### config.mk
export PLATFORM = asap7
export DESIGN_NAME = vga_bus_arbiter_flat
export DESIGN_NICKNAME = d
export VERILOG_FILES = /design/src/rtl/vga_bus_arbiter_if.sv /design/src/rtl/vga_bus_arbiter.sv /design/src/flat_wrapper.sv
export SDC_FILE = /design/constraint.sdc
export NUM_CORES = 1
export LEC_CHECK = 0
export ABC_CLOCK_PERIOD_IN_PS = 1016
export BUFFER_PORTS_ARGS = -buffer_cell BUFx4_ASAP7_75t_R
export CAP_MARGIN = 0
export CORE_UTILIZATION = 44
export CORNER = WC
export DETAILED_ROUTE_END_ITERATION = 8
export GPL_TIMING_DRIVEN = 0
export PLACE_DENSITY = 0.67
export SYNTH_ARGS = -nofsm -noshare
export SYNTH_HDL_FRONTEND = slang
export SYNTH_SLANG_ARGS = --single-unit
### constraint.sdc
# times in ps, capacitances in fF
create_clock -name clk -period 1016 [get_ports clk]
set_input_delay 101.6 -clock clk [delete_from_list [all_inputs] [get_ports clk]]
set_output_delay 101.6 -clock clk [all_outputs]
set_load 5 [all_outputs]
### src/rtl/vga_bus_arbiter_if.sv
// Handshake bundle between the drawing requesters and the VGA pixel-bus arbiter.
// The slave modport is the arbiter's view; the master modport is the requesters' view.
interface vga_bus_arbiter_if #(
  parameter int NUM_REQ = 4
);
  logic [NUM_REQ-1:0] req;
  logic [NUM_REQ-1:0] done_in;
  logic [NUM_REQ-1:0] enable_out;
  logic [1:0]         grant_id;
  logic               busy;
  logic               timeout_flag;

  modport master (
    output req, done_in,
    input  enable_out, grant_id, busy, timeout_flag
  );

  modport slave (
    input  req, done_in,
    output enable_out, grant_id, busy, timeout_flag
  );
endinterface

### src/rtl/vga_bus_arbiter.sv
// Round-robin arbiter for the shared VGA pixel bus.
// Owner gets a one-cycle enable pulse, keeps the bus until its done_in pulse,
// then the bus spends one release (turnaround) cycle and one idle cycle before
// the next grant. Optional watchdog: define ARB_TIMEOUT_EN to force release of
// an owner that stays in S_WAIT for TIMEOUT_CYCLES cycles.
module vga_bus_arbiter #(
  parameter int          NUM_REQ        = 4,
  parameter logic [16:0] TIMEOUT_CYCLES = 17'd70000
) (
  input  logic               clk,
  input  logic               reset,
  vga_bus_arbiter_if.slave   bus
);

  // grant_id is a fixed 2-bit field, so up to four requesters are addressable
  localparam int GW = 2;

  typedef enum logic [1:0] {S_IDLE, S_GRANT, S_WAIT, S_RELEASE} state_t;

  state_t             state;
  logic [NUM_REQ-1:0] enable_out;
  logic [GW-1:0]      grant_id;
  logic [GW-1:0]      last_grant;
  logic               busy;
  logic               timeout_flag;

  // First set request bit strictly after 'last', wrapping; the nearest
  // candidate is visited last so it overwrites any farther one.
  function automatic logic [GW-1:0] rr_pick(input logic [NUM_REQ-1:0] r,
                                            input logic [GW-1:0]      last);
    logic [GW-1:0] w;
    int            idx;
    w = last;
    for (int i = NUM_REQ; i >= 1; i--) begin
      idx = (int'(last) + i) % NUM_REQ;
      if (r[idx]) w = GW'(idx);
    end
    return w;
  endfunction

`ifdef ARB_TIMEOUT_EN
  logic [16:0] tmo_cnt;
`else
  // Watchdog compiled out: the limit has no consumer
  logic unused_tmo;
  assign unused_tmo = ^TIMEOUT_CYCLES;
`endif

  // Arbitration FSM; every output is a register updated with the state
  always_ff @(posedge clk) begin
    if (reset) begin
      state        <= S_IDLE;
      enable_out   <= '0;
      grant_id     <= '0;
      busy         <= 1'b0;
      timeout_flag <= 1'b0;
      last_grant   <= GW'(NUM_REQ - 1);
`ifdef ARB_TIMEOUT_EN
      tmo_cnt      <= '0;
`endif
    end else begin
      enable_out   <= '0;
      timeout_flag <= 1'b0;
      case (state)
        S_IDLE: begin
          if (|bus.req) begin
            grant_id <= rr_pick(bus.req, last_grant);
            busy     <= 1'b1;
            state    <= S_GRANT;
          end
        end
        S_GRANT: begin
          enable_out <= {{(NUM_REQ-1){1'b0}}, 1'b1} << grant_id;
`ifdef ARB_TIMEOUT_EN
          tmo_cnt    <= '0;
`endif
          state      <= S_WAIT;
        end
        S_WAIT: begin
          // Only the owner's done counts; a done on the final cycle wins over the timeout
          if (bus.done_in[grant_id]) begin
            state <= S_RELEASE;
          end
`ifdef ARB_TIMEOUT_EN
          else if (tmo_cnt >= TIMEOUT_CYCLES - 17'd1) begin
            timeout_flag <= 1'b1;
            state        <= S_RELEASE;
          end else begin
            tmo_cnt <= tmo_cnt + 17'd1;
          end
`endif
        end
        S_RELEASE: begin
          last_grant <= grant_id;
          busy       <= 1'b0;
          state      <= S_IDLE;
        end
        default: state <= S_IDLE;
      endcase
    end
  end

  assign bus.enable_out   = enable_out;
  assign bus.grant_id     = grant_id;
  assign bus.busy         = busy;
  assign bus.timeout_flag = timeout_flag;

endmodule

### src/flat_wrapper.sv
// flat-port wrapper written by rule: the top's interface ports become plain ports
module vga_bus_arbiter_flat 
#(
  parameter int          NUM_REQ        = 4,
  parameter logic [16:0] TIMEOUT_CYCLES = 17'd70000
)
  (clk, reset, bus_req, bus_done_in, bus_enable_out, bus_grant_id, bus_busy, bus_timeout_flag);
  vga_bus_arbiter_if #(.NUM_REQ(NUM_REQ)) bus_i ();
  input  logic clk;
  input  logic reset;
  input wire logic [$bits(bus_i.req)-1:0] bus_req;
  input wire logic [$bits(bus_i.done_in)-1:0] bus_done_in;
  output wire logic [$bits(bus_i.enable_out)-1:0] bus_enable_out;
  output wire logic [$bits(bus_i.grant_id)-1:0] bus_grant_id;
  output wire logic [$bits(bus_i.busy)-1:0] bus_busy;
  output wire logic [$bits(bus_i.timeout_flag)-1:0] bus_timeout_flag;
  assign bus_i.req = bus_req;
  assign bus_i.done_in = bus_done_in;
  assign bus_enable_out = bus_i.enable_out;
  assign bus_grant_id = bus_i.grant_id;
  assign bus_busy = bus_i.busy;
  assign bus_timeout_flag = bus_i.timeout_flag;
  vga_bus_arbiter #(.NUM_REQ(NUM_REQ), .TIMEOUT_CYCLES(TIMEOUT_CYCLES)) u_core (.clk(clk), .reset(reset), .bus(bus_i));
endmodule
==> metrics.txt <==
status=finished, final reports clean; Max Freq=approximately 2.7 GHz; crit-path cells=AND2x2, AO21x1, OR2x2, OA211x2, OA211x2, BUFx6f; Longest Clk Path Bufs=2; part of the power in registers=roughly two fifths; hpwl dp=~120 µm; asr flop ratio synth=0%; clock group share of total power=18.7%; NumNets Final=108; Cell Rows=16; Top cell by count, worst path=OA211x2; #FFs+latches synth=11; Slew headroom=69.15%; Worst path max stage delay=approximately 120 ps; setup repair bufs after CTS=0; total die area=approximately 42 µm²; PortBufs=16; Crit. End Element=register; Worst-path clk slew=approximately 32 ps; worst slew pin tran=a little under 100 ps; Critical Setup Path Class=register to register; Hold Path Sink=u_core.bus.enable_out[3]; Crit Reg-Reg Endpoint=u_core.state[0]; Die X=between 6 and 7 µm; VDD IR max=roughly 1.1 mV; Worst Hold Path Cells=3; Remaining Overflow, GRT=0; wirelength, routed=153 µm; post_cts resized=0; Post-Syn Instances=77; Initial Util=~47%; Min-Delay Path Class=input pin to register; die extent in y=roughly 6.5 µm; dpl ws=approximately 640 ps; Final WS setup=roughly 650 ps; Post-Syn Area per Cell=0.1157 µm²; gpl congestion=approximately 0.48; initial DRC count=10; Syn. warnings=1; fraction of layout cells with a size suffix above 1=39.18%; CP Data Required Time=roughly 1100 ps; H-tree levels=1; critical path peak fanout=8; Power Density=roughly 2900 nW/µm²; Gate power share=about 40%; Max Clock Skew=3.839 ps; I/O pin total=18; largest net degree at the start of global routing=11; # hold bufs at CTS=0; Slowest-stage cell, CP=DFFHQNx1; RSZ-0062 raised after global routing=no; first-pass GRT wire length=277 µm; Area growth syn-to-layout=32.08%; WL M3=roughly 65 µm; distinct cell type count after synthesis=26; leakage power=about 150 nW; Wirelength per Cell=around 1.2 µm; Primary FF master, synth=DFFHQNx1; CTS tree=done; clock root cell=BUFx2; Clock Latency Late Sink=slightly below 60 ps; switch share=about 33%; M4 Wirelength=approximately 13 µm; post-route ant nets=0; post-synth net total=between 80 and 90; detailed-router iteration count before antenna repair=2; vias in the first global route=about 670; Via-to-Cell Ratio=between 5 and 6; R2R cell count=6; Seq/Total Area, Yosys=36.01%; CTS Sinks=11; Internal=roughly 0.000023 W; Reg2Reg Setup Slack=approximately 650 ps; M2 Wirelength=approximately 65 µm; R2R Path Start=u_core.bus.grant_id[0]; startpoint type of the worst setup path=register; Vias=between 600 and 700; worst hold start=reset; Final setup viols=0; DRC errors left=0; min cycle time layout=between 300 and 400 ps; Max-Cap Viols=0; Antenna diodes=0; core area=between 15 and 20 µm²; Final period util=about 36%; Final Hold Vio Count=0; crit path DAT=roughly 420 ps; cell area after synthesis=~8.9 µm²; Net Switching=0.00001102 W; Max Slew Vio Count=0; gr usage total=under 10%; total negative slack=0 ps; cts bufs inserted=3
==> power by group through the flow <==
stage	clock network, W	registers (W)	logic (W)
after floorplan	0	0.0000141	0.0000106
after global placement	0	0.0000143	0.0000136
after detailed placement	0	0.0000143	0.0000136
after CTS	0.00000642	0.0000139	0.0000137
after global routing	0.00000684	0.0000141	0.0000143
final	0.00000633	0.0000139	0.0000136
==> area by class of cell <==
cell class / count / area, µm²
buffer: 5 / 0.4374
clock buffer: 4 / 0.2916
fill: 120 / 7.363
inverter: 15 / 0.6707
multi-input combinational: 45 / 4.549
sequential: 11 / 3.208
tap: 32 / 0.9331
tie: 1 / 0.04374
timing repair buffer: 16 / 1.633
==> cell families (layout without fill, tap and decap cells) <==
family,Yosys count,in the layout,synth area share (%)
flops,11,11,36.01
buf+inv,20,40,12.44
simple gates,30,30,32.24
compound gates,14,14,17.02
xor+xnor,1,1,1.800
other cells,1,1,0.4910
==> critical path: cells and delay by family, from the launching register on <==
| family | cells | cell delay [ps] |
|---|---|---|
| AOI/OAI and AO/OA | 3 | 135 |
| buffers and inverters | 1 | 27 |
| DFF | 1 | 118 |
| and+or+nand+nor | 2 | 85 |
==> sequential cells by signal, indices dropped and copies added, names as in the netlist <==
name / flops
u_core.bus.grant_id: 2
u_core.last_grant: 2
u_core.bus.busy: 1
u_core.bus.enable_out: 4
u_core.state: 2
==> cell usage after synthesis (2+ instances only) <==
| master | instances | area, µm² |
|---|---|---|
| BUFx2 | 4 | 0.2916 |
| AND3x1 | 3 | 0.2624 |
| AND4x1 | 3 | 0.3062 |
| INVx1 | 14 | 0.6124 |
| NAND2x1 | 3 | 0.2624 |
| OA211x2 | 3 | 0.3499 |
| AO21x1 | 5 | 0.4374 |
| NOR2x1 | 4 | 0.3499 |
| DFFHQNx1 | 11 | 3.208 |
| OR4x1 | 3 | 0.3062 |
| AND2x2 | 4 | 0.3499 |
| OA21x2 | 2 | 0.2041 |
| OR3x1 | 5 | 0.4374 |
==> per-layer routing <==
| layer | vias to the layer above | global-route usage (%) | share of wire [%] |
|---|---|---|---|
| M7 | - | 0 | 0 |
| M6 | 0 | 0 | 0 |
| M5 | 0 | 2.561 | 5.9 |
| M4 | 13 | 2.900 | 8.5 |
| M3 | 30 | 8.587 | 42 |
| M2 | 341 | 11.42 | 42 |
| M1 | 297 | - | - |
==> cell usage in the layout, fill, tap and decap left out <==
master    count
AND2x2        4
AND3x1        3
AND4x1        3
AND4x2        1
AND5x1        1
AO21x1        5
AO221x1       1
AOI21x1       1
BUFx2         8
BUFx4        16
BUFx6f        1
DFFHQNx1     11
INVx1        14
INVx2         1
NAND2x1       3
NAND3x1       1
NOR2x1        4
OA211x2       3
OA21x2        2
OAI21x1       1
OAI22x1       1
OR2x2         1
OR3x1         5
OR4x1         3
OR5x1         1
TIELOx1       1
XOR2x2        1
==> stage by stage <==
stage	utilization, %	power (W)	hold WS [ps]	std cells	cell area, µm²
finish	61.51	0.00003383	93.11	129	11.77
detailed placement	59.98	0.00002793	108.9	125	11.47
floorplan	-	0.00002466	99.19	77	8.908
global route	61.51	0.00003514	90.87	129	11.77
global placement	59.98	0.00002790	110.0	125	11.47
CTS	61.51	0.00003401	92.21	129	11.77
==> worst max path at each step <==
stage / cells past startpoint / start / endpoint
6_report: 6 / u_core.bus.grant_id[0] / u_core.state[0]
5_1_grt: 5 / u_core.last_grant[0] / u_core.bus.grant_id[0]
4_1_cts: 6 / u_core.bus.grant_id[0] / u_core.state[0]
3_5_place_dp: 6 / bus_req[3] / u_core.bus.grant_id[1]
3_3_place_gp: 6 / bus_req[3] / u_core.bus.grant_id[0]
2_1_floorplan: 6 / u_core.bus.grant_id[0] / u_core.state[0]
Note: power is estimated with default switching activity, not from simulation.
